$ cat src/rtl/alu_pkg.sv
// Shared op-code constants and small helpers for the decimal-capable ALU.
package alu_pkg;

  localparam logic [3:0] OP_ADC = 4'd0;
  localparam logic [3:0] OP_SBC = 4'd1;
  localparam logic [3:0] OP_AND = 4'd2;
  localparam logic [3:0] OP_OR  = 4'd3;
  localparam logic [3:0] OP_EOR = 4'd4;
  localparam logic [3:0] OP_SR  = 4'd5;

  localparam logic [4:0] BCD_DIGIT_MAX = 5'd9;
  localparam logic [3:0] BCD_FIX       = 4'd6;

  function automatic logic [7:0] onehot8(input logic [2:0] idx);
    onehot8 = 8'b0000_0001 << idx;
  endfunction

endpackage

$ cat src/rtl/bcd_adjust.sv
// Per-nibble decimal adjust; each nibble wraps modulo 16 with no inter-nibble carry.
module bcd_adjust
  import alu_pkg::*;
(
  input  logic [7:0] adj_in,
  input  logic       dec_add,
  input  logic       dec_sub,
  input  logic       half_carry,
  input  logic       carry,
  output logic [7:0] adj_out
);

  logic [3:0] lo_s;
  logic [3:0] hi_s;

  // Add takes priority when both modes are requested.
  always_comb begin
    lo_s = adj_in[3:0];
    hi_s = adj_in[7:4];
    if (dec_add) begin
      lo_s = half_carry ? (adj_in[3:0] + BCD_FIX) : adj_in[3:0];
      hi_s = carry      ? (adj_in[7:4] + BCD_FIX) : adj_in[7:4];
    end else if (dec_sub) begin
      lo_s = half_carry ? adj_in[3:0] : (adj_in[3:0] - BCD_FIX);
      hi_s = carry      ? adj_in[7:4] : (adj_in[7:4] - BCD_FIX);
    end else begin
      lo_s = adj_in[3:0];
      hi_s = adj_in[7:4];
    end
  end

  assign adj_out = {hi_s, lo_s};

endmodule

$ cat src/rtl/alu_decimal_unit.sv
// Operand registers, combinational binary/BCD ALU and decimal adjuster.
module alu_decimal_unit
  import alu_pkg::*;
(
  input  logic       clk,
  input  logic       reset,
  input  logic       a_load,
  input  logic       a_src,
  input  logic [7:0] a_in,
  input  logic [2:0] ir_bits,
  input  logic       b_load,
  input  logic [7:0] b_in,
  input  logic       c_in,
  input  logic [3:0] alu_op,
  input  logic       dec_add,
  input  logic       dec_sub,
  input  logic [7:0] adj_in,
  output logic [7:0] alu_out,
  output logic       carry_out,
  output logic       half_carry_out,
  output logic       overflow_out,
  output logic       carry_last,
  output logic [7:0] alua_q,
  output logic [7:0] adj_out
);

  logic [7:0] alua_r;
  logic [7:0] alub_r;
  logic       carry_last_r;

  logic [8:0] sum_s;
  logic [4:0] lo_s;
  logic [4:0] hi_s;
  logic [7:0] result_s;
  logic       carry_s;
  logic       half_s;
  logic       overflow_s;

  // Operand A: direct data or a one-hot bit mask selected by ir_bits.
  always_ff @(posedge clk or posedge reset) begin
    if (reset) begin
      alua_r <= 8'h00;
    end else if (a_load) begin
      alua_r <= a_src ? onehot8(ir_bits) : a_in;
    end
  end

  // Operand B register.
  always_ff @(posedge clk or posedge reset) begin
    if (reset) begin
      alub_r <= 8'h00;
    end else if (b_load) begin
      alub_r <= b_in;
    end
  end

  // Carry history, sampled every cycle.
  always_ff @(posedge clk or posedge reset) begin
    if (reset) begin
      carry_last_r <= 1'b0;
    end else begin
      carry_last_r <= carry_s;
    end
  end

  // ALU datapath; SBC relies on the caller pre-inverting B.
  always_comb begin
    sum_s      = {1'b0, alua_r} + {1'b0, alub_r} + {8'h00, c_in};
    lo_s       = {1'b0, alua_r[3:0]} + {1'b0, alub_r[3:0]} + {4'h0, c_in};
    hi_s       = 5'd0;
    result_s   = 8'h00;
    carry_s    = 1'b0;
    half_s     = 1'b0;
    overflow_s = 1'b0;
    case (alu_op)
      OP_ADC, OP_SBC: begin
        if (dec_add) begin
          half_s     = (lo_s > BCD_DIGIT_MAX);
          hi_s       = {1'b0, alua_r[7:4]} + {1'b0, alub_r[7:4]} + {4'h0, half_s};
          carry_s    = (hi_s > BCD_DIGIT_MAX);
          result_s   = {hi_s[3:0], lo_s[3:0]};
          overflow_s = ~(alua_r[7] ^ alub_r[7]) & (alua_r[7] ^ hi_s[3]);
        end else begin
          half_s     = lo_s[4];
          carry_s    = sum_s[8];
          result_s   = sum_s[7:0];
          overflow_s = ~(alua_r[7] ^ alub_r[7]) & (alua_r[7] ^ sum_s[7]);
        end
      end
      OP_AND: result_s = alua_r & alub_r;
      OP_OR:  result_s = alua_r | alub_r;
      OP_EOR: result_s = alua_r ^ alub_r;
      OP_SR: begin
        result_s = {c_in, alua_r[7:1]};
        carry_s  = alua_r[0];
      end
      default: begin
        result_s   = 8'h00;
        carry_s    = 1'b0;
        half_s     = 1'b0;
        overflow_s = 1'b0;
      end
    endcase
  end

  bcd_adjust u_bcd_adjust (
    .adj_in     (adj_in),
    .dec_add    (dec_add),
    .dec_sub    (dec_sub),
    .half_carry (half_s),
    .carry      (carry_s),
    .adj_out    (adj_out)
  );

  assign alu_out        = result_s;
  assign carry_out      = carry_s;
  assign half_carry_out = half_s;
  assign overflow_out   = overflow_s;
  assign carry_last     = carry_last_r;
  assign alua_q         = alua_r;

endmodule

$ cat config.mk
export PLATFORM = asap7
export DESIGN_NAME = alu_decimal_unit
export DESIGN_NICKNAME = d
export VERILOG_FILES = /design/src/rtl/alu_pkg.sv /design/src/rtl/bcd_adjust.sv /design/src/rtl/alu_decimal_unit.sv
export SDC_FILE = /design/constraint.sdc
export NUM_CORES = 1
export LEC_CHECK = 0
export ABC_AREA = 0
export BUFFER_PORTS_ARGS = -buffer_cell BUFx4_ASAP7_75t_R
export CAP_MARGIN = 20
export CELL_PAD_IN_SITES_DETAIL_PLACEMENT = 1
export CELL_PAD_IN_SITES_GLOBAL_PLACEMENT = 1
export CORE_ASPECT_RATIO = 1.2
export CORE_MARGIN = 1
export CORE_UTILIZATION = 23
export CORNER = BC
export DETAILED_ROUTE_END_ITERATION = 8
export PLACE_DENSITY = 0.63
export SLEW_MARGIN = 20
export SYNTH_ARGS = -nofsm -noshare
export SYNTH_HDL_FRONTEND = slang
export SYNTH_SLANG_ARGS = --single-unit
$ cat constraint.sdc
# times in ps, capacitances in fF
create_clock -name clk -period 2070 [get_ports clk]
set_input_delay 621 -clock clk [delete_from_list [all_inputs] [get_ports clk]]
set_output_delay 621 -clock clk [all_outputs]
set_load 2 [all_outputs]
==> flow_metrics.env, run 1 <==
export IMPL_synth_seq_cells=17
export IMPL_die_w_um=11.92
export IMPL_rows=43
export IMPL_cp_start_kind="primary input"
export IMPL_tns_ps=0
export IMPL_netlist_area_um2=27.15
export IMPL_arrival_ps=1009
export IMPL_fin_worst_skew_ps=1.392
export IMPL_slew_headroom=0.6570
export IMPL_wl_um=674
export IMPL_seq_area_frac_synth=0.2374
export IMPL_syn_to_final_growth_pct=33.83
export IMPL_reg2reg_to="carry_last$_DFF_PP0_"
export IMPL_fin_crit_ps=1630
export IMPL_layout_cells_most_common="BUFx4"
export IMPL_hold_viol_final=0
export IMPL_leakagePower_nw=21.03
export IMPL_syn_area_per_cell_um2=0.1207
export IMPL_layout_common_cells="BUFx4, INVx1, OA21x2"
export IMPL_clockBufferDepth=2
export IMPL_num_io_pins=67
export IMPL_grt_usage=0.05042
export IMPL_drv_slew=0
export IMPL_maxCapViolations=0
export IMPL_numClockSinks=17
export IMPL_crit_start="c_in"
export IMPL_die_area_um2=165.6
export IMPL_reg2regPathDepth=14
export IMPL_path_clk_slew_ps=14
export IMPL_start_util=0.2366
export IMPL_vias=2321
export IMPL_critPathMaxFanout=4
export IMPL_ant_nets=0
export IMPL_reg2reg_slack_ps=1656
export IMPL_final_min_period_over_clock_period=0.7875
export IMPL_cts_hold_buffers=0
export IMPL_grt_max_degree=18
export IMPL_cts_tree="built"
export IMPL_synth_cell_types=34
export IMPL_hp_class="reg2reg"
export IMPL_grt_pass1_wl_um=1101
export IMPL_powerDensity_nw_per_um2=1477
export IMPL_nNetsFinal=342
export IMPL_worstHoldStart="alub_r[3]$_DFFE_PP0P_"
export IMPL_drtIter0Drc=51
export IMPL_die_y_um=13.90
export IMPL_grt_pass1_vias=2348
export IMPL_r2r_start="alua_q[0]$_DFFE_PP0P_"
export IMPL_diodes=0
export IMPL_fmax_mhz=613.4
export IMPL_postCtsSetupRepairBufs=0
export IMPL_drive_gt1_frac=0.4747
export IMPL_tightest_slew_ps=109.8
export IMPL_yosys_warnings=1
export IMPL_port_buffers=62
export IMPL_vdd_drop_max_mv=0.2627
export IMPL_hpwl_um=581.4
export IMPL_cts_root_buf="BUFx4"
export IMPL_setup_violations=0
export IMPL_place_ws_ps=440.3
export IMPL_critPathRequiredTime_ps=1449
export IMPL_grt_overflow_total=0
export IMPL_status="complete, no violations"
export IMPL_fin_hold_ws_ps=52.65
export IMPL_cts_resized_gates=0
export IMPL_htreeDepth=1
export IMPL_endpoint_kind="output pin"
export IMPL_rsz0062_at_grt="false"
export IMPL_setup_slack_ps=439.9
export IMPL_criticalPathCategory="in2out"
export IMPL_vias_per_cell=6.060
export IMPL_holdPathStages=2
export IMPL_routabilityCongestion=0.5482
export IMPL_netlist_instances=225
export IMPL_drc=0
export IMPL_fin_util=0.3167
export IMPL_wl_per_cell_um=1.760
export IMPL_clock_latency_ps=37
export IMPL_dr_pass1_iters=4
export IMPL_core_um2=114.7
export IMPL_cts_buffers=3
export IMPL_hold_end="alub_r[3]$_DFFE_PP0P_"
how the worst max path moves through the flow:
| stage | endpoint | slack, ps | depth (start not counted) |
|---|---|---|---|
| floorplan | adj_out[7] | 493 | 14 |
| global placement | adj_out[7] | 446 | 16 |
| detailed placement | adj_out[7] | 440 | 16 |
| CTS | adj_out[7] | 441 | 16 |
| global route | adj_out[7] | 429 | 16 |
| finish | adj_out[7] | 440 | 16 |
flip-flops by register name, summed over array words and instances (netlist names):
name,cells
alua_q,8
alub_r,8
carry_last,1
synthesized netlist by cell type:
cell type,number,area share
XOR2x2,6,0.035
DFFASRHQNx1,17,0.24
AO32x1,6,0.026
OA22x2,1,0.0054
OR4x1,1,0.0038
OA211x2,8,0.034
AOI221x1,3,0.023
MAJx2,9,0.044
AO22x2,1,0.0054
XOR2x1,1,0.0064
FAx1,5,0.038
AOI211x1,1,0.0064
OR3x1,5,0.016
OAI21x1,6,0.026
BUFx2,10,0.027
NOR2x1,8,0.026
NAND2x1,14,0.045
AO21x2,1,0.0038
AO22x1,3,0.015
AO221x1,6,0.032
INVx1,35,0.056
OA21x2,23,0.086
AND4x1,3,0.011
XNOR2x2,4,0.024
AND3x1,9,0.029
TIEHIx1,1,0.0016
OAI22x1,1,0.0054
INVx2,2,0.0043
AOI21x1,2,0.0086
XNOR2x1,2,0.013
OA222x2,2,0.013
OR2x2,9,0.029
AO21x1,11,0.035
AND2x2,9,0.029
stage by stage:
stage	power, mW	instance area (um^2)	std cells
after floorplan	0.03750	27.85	241
after global placement	0.04616	35.95	379
after detailed placement	0.04639	35.95	379
after CTS	0.05420	36.33	383
after global routing	0.05598	36.33	383
final	0.05366	36.33	383
critical path, stage by stage:
cell	delay [ps]
BUFx4	16
FAx1	21
MAJx2	27
MAJx2	20
INVx1	9
FAx1	45
AO221x1	36
AND2x2	19
FAx1	51
OAI21x1	19
AOI221x1	12
AO21x2	24
OA211x2	23
AO32x1	23
XOR2x2	24
BUFx4	18
power breakdown:
group	switching, mW	internal [mW]	total, mW
Sequential	0.00265	0.0115	0.0142
Combinational	0.0139	0.0178	0.0317
Clock	0.00369	0.00409	0.00778
area by class of cell:
| type | instances | area (um^2) |
|---|---|---|
| clock buffers | 4 | 0.3791 |
| fillers | 671 | 78.40 |
| inverters | 37 | 1.648 |
| multi-input cells | 160 | 18.28 |
| flip-flops and latches | 17 | 6.444 |
| well taps | 86 | 2.508 |
| tie cells | 17 | 0.7436 |
| repair buffers | 62 | 6.328 |
layer usage:
layer / GRT usage / routed length [um]
M5: 0.01583 / 26
M3: 0.1037 / 333
M6: 0.0003964 / 0
M2: 0.1053 / 248
M4: 0.02032 / 65
M7: 0 / 0
logic make-up after synthesis:
group | count (synthesis) | share of synthesized area
buffers and inverters | 47 | 0.08754
xor gates and xnor gates | 13 | 0.07841
other | 1 | 0.001611
and+or+nand+nor | 58 | 0.1890
DFF | 17 | 0.2374
adders and majority gates | 14 | 0.08110
AOI/OAI and AO/OA | 75 | 0.3249
Note: power is estimated with default switching activity, not from simulation.
==> run 2: changes to the inputs <==
ABC_AREA = 1   (was 0)
PLACE_DENSITY = 0.65   (was 0.63)
clock period = 1490 ps   (was 2070 ps; I/O delays follow)
==> flow_metrics.env, run 2 <==
export IMPL_die_w_um=12.44
export IMPL_nNetsFinal=382
export IMPL_seqCellArea_um2=6.444
export IMPL_cts_hold_buffers=0
export IMPL_routabilityCongestion=0.5455
export IMPL_diodes=0
export IMPL_holdPathStages=2
export IMPL_cts_buffers=3
export IMPL_hold_end="alub_r[4]$_DFFE_PP0P_"
export IMPL_synthMostInstantiatedCell="INVx1"
export IMPL_slowest_stage="FAx1"
export IMPL_final_min_period_over_clock_period=0.8363
export IMPL_use_m2=0.1057
export IMPL_synth_cell_types=31
export IMPL_die_area_um2=180.6
export IMPL_fin_area_um2=39.42
export IMPL_leakagePower_nw=21.79
export IMPL_place_area_um2=38.88
export IMPL_multi_input_area_um2=20.32
export IMPL_dr_pass1_iters=2
export IMPL_m4_usage=0.01709
export IMPL_path_delay_family="adder cells"
export IMPL_fin_crit_ps=1246
export IMPL_htreeDepth=1
export IMPL_netlist_instances=265
export IMPL_crit_top_cell="AOI21x1"
export IMPL_vias=2544
export IMPL_worstHoldStart="alub_r[4]$_DFFE_PP0P_"
export IMPL_drc=0
export IMPL_cts_tree="built"
export IMPL_path_clk_slew_ps=17
export IMPL_reg2reg_slack_ps=1124
export IMPL_setup_violations=0
export IMPL_synth_seq_cells=17
export IMPL_reg2regPathDepth=15
export IMPL_hold_viol_final=0
export IMPL_syn_area_per_cell_um2=0.1134
export IMPL_synth_top_area_share=0.2144
export IMPL_critPathRequiredTime_ps=1043
export IMPL_fin_worst_skew_ps=1.214
export IMPL_clock_latency_ps=40
export IMPL_hp_class="reg2reg"
export IMPL_busiest_layer="M3"
export IMPL_grt_pass1_wl_um=1246
export IMPL_layout_cells_most_common="BUFx4"
export IMPL_seq_area_frac_synth=0.2144
export IMPL_fmax_mhz=802.5
export IMPL_drive_gt1_frac=0.3412
export IMPL_yosys_warnings=1
export IMPL_status="complete, no violations"
export IMPL_port_buffers=62
export IMPL_cts_root_buf="BUFx4"
export IMPL_fill_cells=776
export IMPL_clockBufferDepth=2
export IMPL_tns_ps=0
export IMPL_slew_headroom=0.6575
export IMPL_vdd_drop_max_mv=0.3841
export IMPL_synth_top_cell_by_area="DFFASRHQNx1"
export IMPL_cp_start_kind="primary input"
export IMPL_reg2reg_to="carry_last$_DFF_PP0_"
export IMPL_num_io_pins=67
export IMPL_grt_overflow_total=0
export IMPL_syn_to_final_growth_pct=31.13
export IMPL_layout_common_cells="BUFx4, INVx1, AO21x1"
export IMPL_hpwl_um=672.6
export IMPL_ant_nets=0
export IMPL_grt_max_degree=18
export IMPL_wl_per_cell_um=1.795
export IMPL_ys_top_cells_by_area="DFFASRHQNx1, AO21x1, NOR2x1"
export IMPL_path_cells="BUFx4 -> FAx1 -> FAx1 -> INVx1 -> AOI21x1 -> AOI21x1 -> FAx1 -> INVx1 -> AND2x4 -> AOI21x1 -> OAI21x1 -> AOI21x1 -> NOR2x1 -> NAND2x1 -> NAND2x1 -> XOR2x1 -> BUFx4"
export IMPL_r2r_start="alua_q[0]$_DFFE_PP0P_"
export IMPL_synthTopCellsByCount="INVx1, AO21x1, NOR2x1, DFFASRHQNx1, OAI21x1"
export IMPL_use_m3=0.1192
export IMPL_drtIter0Drc=38
export IMPL_arrival_ps=799
export IMPL_synthArstFlopShare=1.000
export IMPL_tightest_slew_ps=109.6
export IMPL_critPathMaxFanout=3
export IMPL_grt_pass1_vias=2550
export IMPL_wl_um=770
export IMPL_vias_per_cell=5.930
export IMPL_numClockSinks=17
export IMPL_start_util=0.2335
export IMPL_criticalPathCategory="in2out"
export IMPL_die_y_um=14.52
export IMPL_maxCapViolations=0
export IMPL_core_um2=128.8
export IMPL_rsz0062_at_grt="false"
export IMPL_powerDensity_nw_per_um2=2161
export IMPL_netlist_area_um2=30.06
export IMPL_postCtsSetupRepairBufs=0
export IMPL_rows=46
export IMPL_drv_slew=0
export IMPL_cts_resized_gates=0
export IMPL_synth_ff_type="DFFASRHQNx1"
export IMPL_timing_critical_path_buf_inv=4
export IMPL_grt_usage=0.05381
export IMPL_endpoint_kind="output pin"
export IMPL_fin_hold_ws_ps=53.36
export IMPL_slowest_delay_ps=64
run 2: metal layers:
| metal | routed length (um) | vias to the layer above |
|---|---|---|
| M1 | - | 1001 |
| M2 | 283 | 1404 |
| M3 | 399 | 107 |
| M4 | 58 | 28 |
| M5 | 29 | 4 |
| M6 | 0 | 0 |
| M7 | 0 | - |
run 2: cell type report:
type / instances / area share
Tie cell: 17 / 0.01886
Timing Repair Buffer: 62 / 0.1605
Multi-Input combinational cell: 184 / 0.5155
Inverter: 53 / 0.05991
Sequential cell: 17 / 0.1635
Tap cell: 92 / 0.06805
Clock buffer: 4 / 0.01368
run 2: cells by family after synthesis:
family / Yosys count / synth area share
compound gates: 93 / 0.3375
xor+xnor: 13 / 0.07081
simple gates: 73 / 0.2338
flops: 17 / 0.2144
other cells: 1 / 0.001455
fa+ha+maj: 5 / 0.03395
buf+inv: 63 / 0.1081
run 2: worst max-delay path by stage:
stage / end / slack, ps / cells past startpoint / startpoint
4_1_cts: adj_out[5] / 242 / 17 / c_in
3_3_place_gp: adj_out[5] / 250 / 17 / c_in
2_1_floorplan: adj_out[5] / 298 / 16 / c_in
5_1_grt: adj_out[6] / 225 / 17 / c_in
3_5_place_dp: adj_out[5] / 242 / 17 / c_in
6_report: adj_out[5] / 244 / 17 / c_in
run 2: metrics by stage:
stage | cells | setup slack (ps) | utilization | power (mW)
finish | 429 | 244.0 | 0.3062 | 0.08519
global route | 429 | 225.4 | 0.3062 | 0.08904
CTS | 429 | 242.0 | 0.3062 | 0.08615
detailed placement | 425 | 242.5 | 0.3020 | 0.07081
global placement | 425 | 250.0 | 0.3020 | 0.07023
floorplan | 281 | 298.5 | - | 0.05843
run 2: worst reg2reg max path, stage by stage, from the launching register on:
cell and delay [ps]:
DFFASRHQNx1 45, INVx1 27, FAx1 34, NAND2x1 17, AO21x1 17, FAx1 46
AOI21x1 21, AOI21x1 14, FAx1 27, NOR2x1 15, INVx1 11, AND3x2 23
INVx1 9, OAI21x1 7, AOI21x1 9, OAI21x1 28
run 2: report_power, final:
| part | total (mW) | switching, mW | internal, mW |
|---|---|---|---|
| registers | 0.0183 | 0.00279 | 0.0155 |
| logic | 0.0517 | 0.0262 | 0.0255 |
| clock network | 0.0152 | 0.00588 | 0.00933 |
==> run 3: changes to the inputs <==
ABC_AREA = 0   (was 1)
PLACE_DENSITY = 0.63   (was 0.65)
clock period = 1180 ps   (was 1490 ps; I/O delays follow)
==> flow_metrics.env, run 3 (synthesis results as in run 1) <==
export IMPL_drive_gt1_frac=0.4747
export IMPL_clockBufferDepth=2
export IMPL_vdd_drop_max_mv=0.4804
export IMPL_final_min_period_over_clock_period=0.9288
export IMPL_dr_pass1_iters=4
export IMPL_cts_hold_buffers=0
export IMPL_grt_max_degree=18
export IMPL_maxCapViolations=0
export IMPL_status="complete, no violations"
export IMPL_vias_per_cell=6.003
export IMPL_arrival_ps=742
export IMPL_setup_violations=0
export IMPL_tns_ps=0
export IMPL_slowest_stage="FAx1"
export IMPL_nNetsFinal=342
export IMPL_critPathMaxFanout=4
export IMPL_htreeDepth=1
export IMPL_wl_per_cell_um=1.757
export IMPL_vias=2299
export IMPL_wl_um=673
export IMPL_core_um2=114.7
export IMPL_postCtsSetupRepairBufs=0
export IMPL_cp_start_kind="primary input"
export IMPL_fin_worst_skew_ps=1.354
export IMPL_rows=43
export IMPL_port_buffers=62
export IMPL_tightest_slew_ps=106.4
export IMPL_slew_headroom=0.6676
export IMPL_die_area_um2=165.6
export IMPL_cts_resized_gates=0
export IMPL_routabilityCongestion=0.5482
export IMPL_endpoint_kind="output pin"
export IMPL_hp_class="reg2reg"
export IMPL_diodes=0
export IMPL_powerDensity_nw_per_um2=2588
export IMPL_drtIter0Drc=73
export IMPL_num_io_pins=67
export IMPL_fin_area_um2=36.33
export IMPL_cts_buffers=3
export IMPL_fmax_mhz=912.5
export IMPL_grt_overflow_total=0
export IMPL_criticalPathCategory="in2out"
export IMPL_die_w_um=11.92
export IMPL_cts_root_buf="BUFx4"
export IMPL_grt_usage=0.04986
export IMPL_layout_cells_most_common="BUFx4"
export IMPL_path_clk_slew_ps=14
export IMPL_setup_slack_ps=84.05
export IMPL_clock_latency_ps=37
export IMPL_cts_tree="built"
export IMPL_crit_top_cell="FAx1"
export IMPL_start_util=0.2366
export IMPL_hold_viol_final=0
export IMPL_path_cells="BUFx4 -> FAx1 -> MAJx2 -> MAJx2 -> INVx1 -> FAx1 -> AO221x1 -> AND2x2 -> FAx1 -> OAI21x1 -> AOI221x1 -> AO21x2 -> OA211x2 -> AO32x1 -> XOR2x2 -> BUFx4"
export IMPL_layout_common_cells="BUFx4, INVx1, OA21x2"
export IMPL_critPathRequiredTime_ps=826
export IMPL_rsz0062_at_grt="false"
export IMPL_fin_crit_ps=1096
export IMPL_reg2reg_slack_ps=768
export IMPL_place_ws_ps=83.68
export IMPL_numClockSinks=17
export IMPL_drv_slew=0
export IMPL_slowest_delay_ps=51
export IMPL_die_y_um=13.90
export IMPL_grt_pass1_wl_um=1092
export IMPL_grt_pass1_vias=2361
export IMPL_ant_nets=0
export IMPL_total_power_uw=94.05
export IMPL_syn_to_final_growth_pct=33.83
export IMPL_drc=0
export IMPL_leakagePower_nw=21.03
export IMPL_hpwl_um=584.3
export IMPL_place_area_um2=35.95
## run 3: worst paths after layout
kind | startpoint | endpoint | depth (start not counted)
max | c_in | adj_out[7] | 16
min | alub_r[0]$_DFFE_PP0P_ | alub_r[0]$_DFFE_PP0P_ | 2
max reg2reg | alua_q[0]$_DFFE_PP0P_ | carry_last$_DFF_PP0_ | 14
min reg2reg | alub_r[0]$_DFFE_PP0P_ | alub_r[0]$_DFFE_PP0P_ | 2
max in group asynchronous | reset | alub_r[2]$_DFFE_PP0P_ | 2
min in group asynchronous | reset | carry_last$_DFF_PP0_ | 2
## run 3: worst max-delay path, delay by kind of cell
family                   cells  cell delay (ps)
AND/OR/NAND/NOR              1               19
AO/OA/AOI/OAI                6              136
buffers and inverters        3               43
adder cells (fa/ha/maj)      5              163
XOR/XNOR                     1               24
## run 3: area by class of cell
type | count | area (um^2)
fill | 685 | 78.40
inverter | 37 | 1.648
multi-input combinational | 160 | 18.28
clock buffer | 4 | 0.3791
tap | 86 | 2.508
sequential | 17 | 6.444
timing repair buffer | 62 | 6.328
tie | 17 | 0.7436
## run 3: per-layer routing
metal / vias up / GRT usage / routed length [um]
M7: - / 0 / 0
M6: 0 / 0.0003964 / 0
M5: 2 / 0.01410 / 23
M4: 26 / 0.02007 / 65
M3: 102 / 0.1048 / 334
M2: 1273 / 0.1028 / 250
M1: 896 / - / -
## run 3: where the power goes
part           switching (mW)  total [mW]  internal (mW)
Clock                 0.00648      0.0137        0.00718
Sequential            0.00466      0.0249         0.0202
Combinational          0.0243      0.0555         0.0312
## run 3: metrics by stage
| step | std cells | hold WS [ps] | utilization |
|---|---|---|---|
| 2_1_floorplan | 241 | 48.25 | - |
| 3_3_place_gp | 379 | 51.46 | 0.3134 |
| 3_5_place_dp | 379 | 52.37 | 0.3134 |
| 4_1_cts | 383 | 52.65 | 0.3167 |
| 5_1_grt | 383 | 54.33 | 0.3167 |
| 6_report | 383 | 52.18 | 0.3167 |
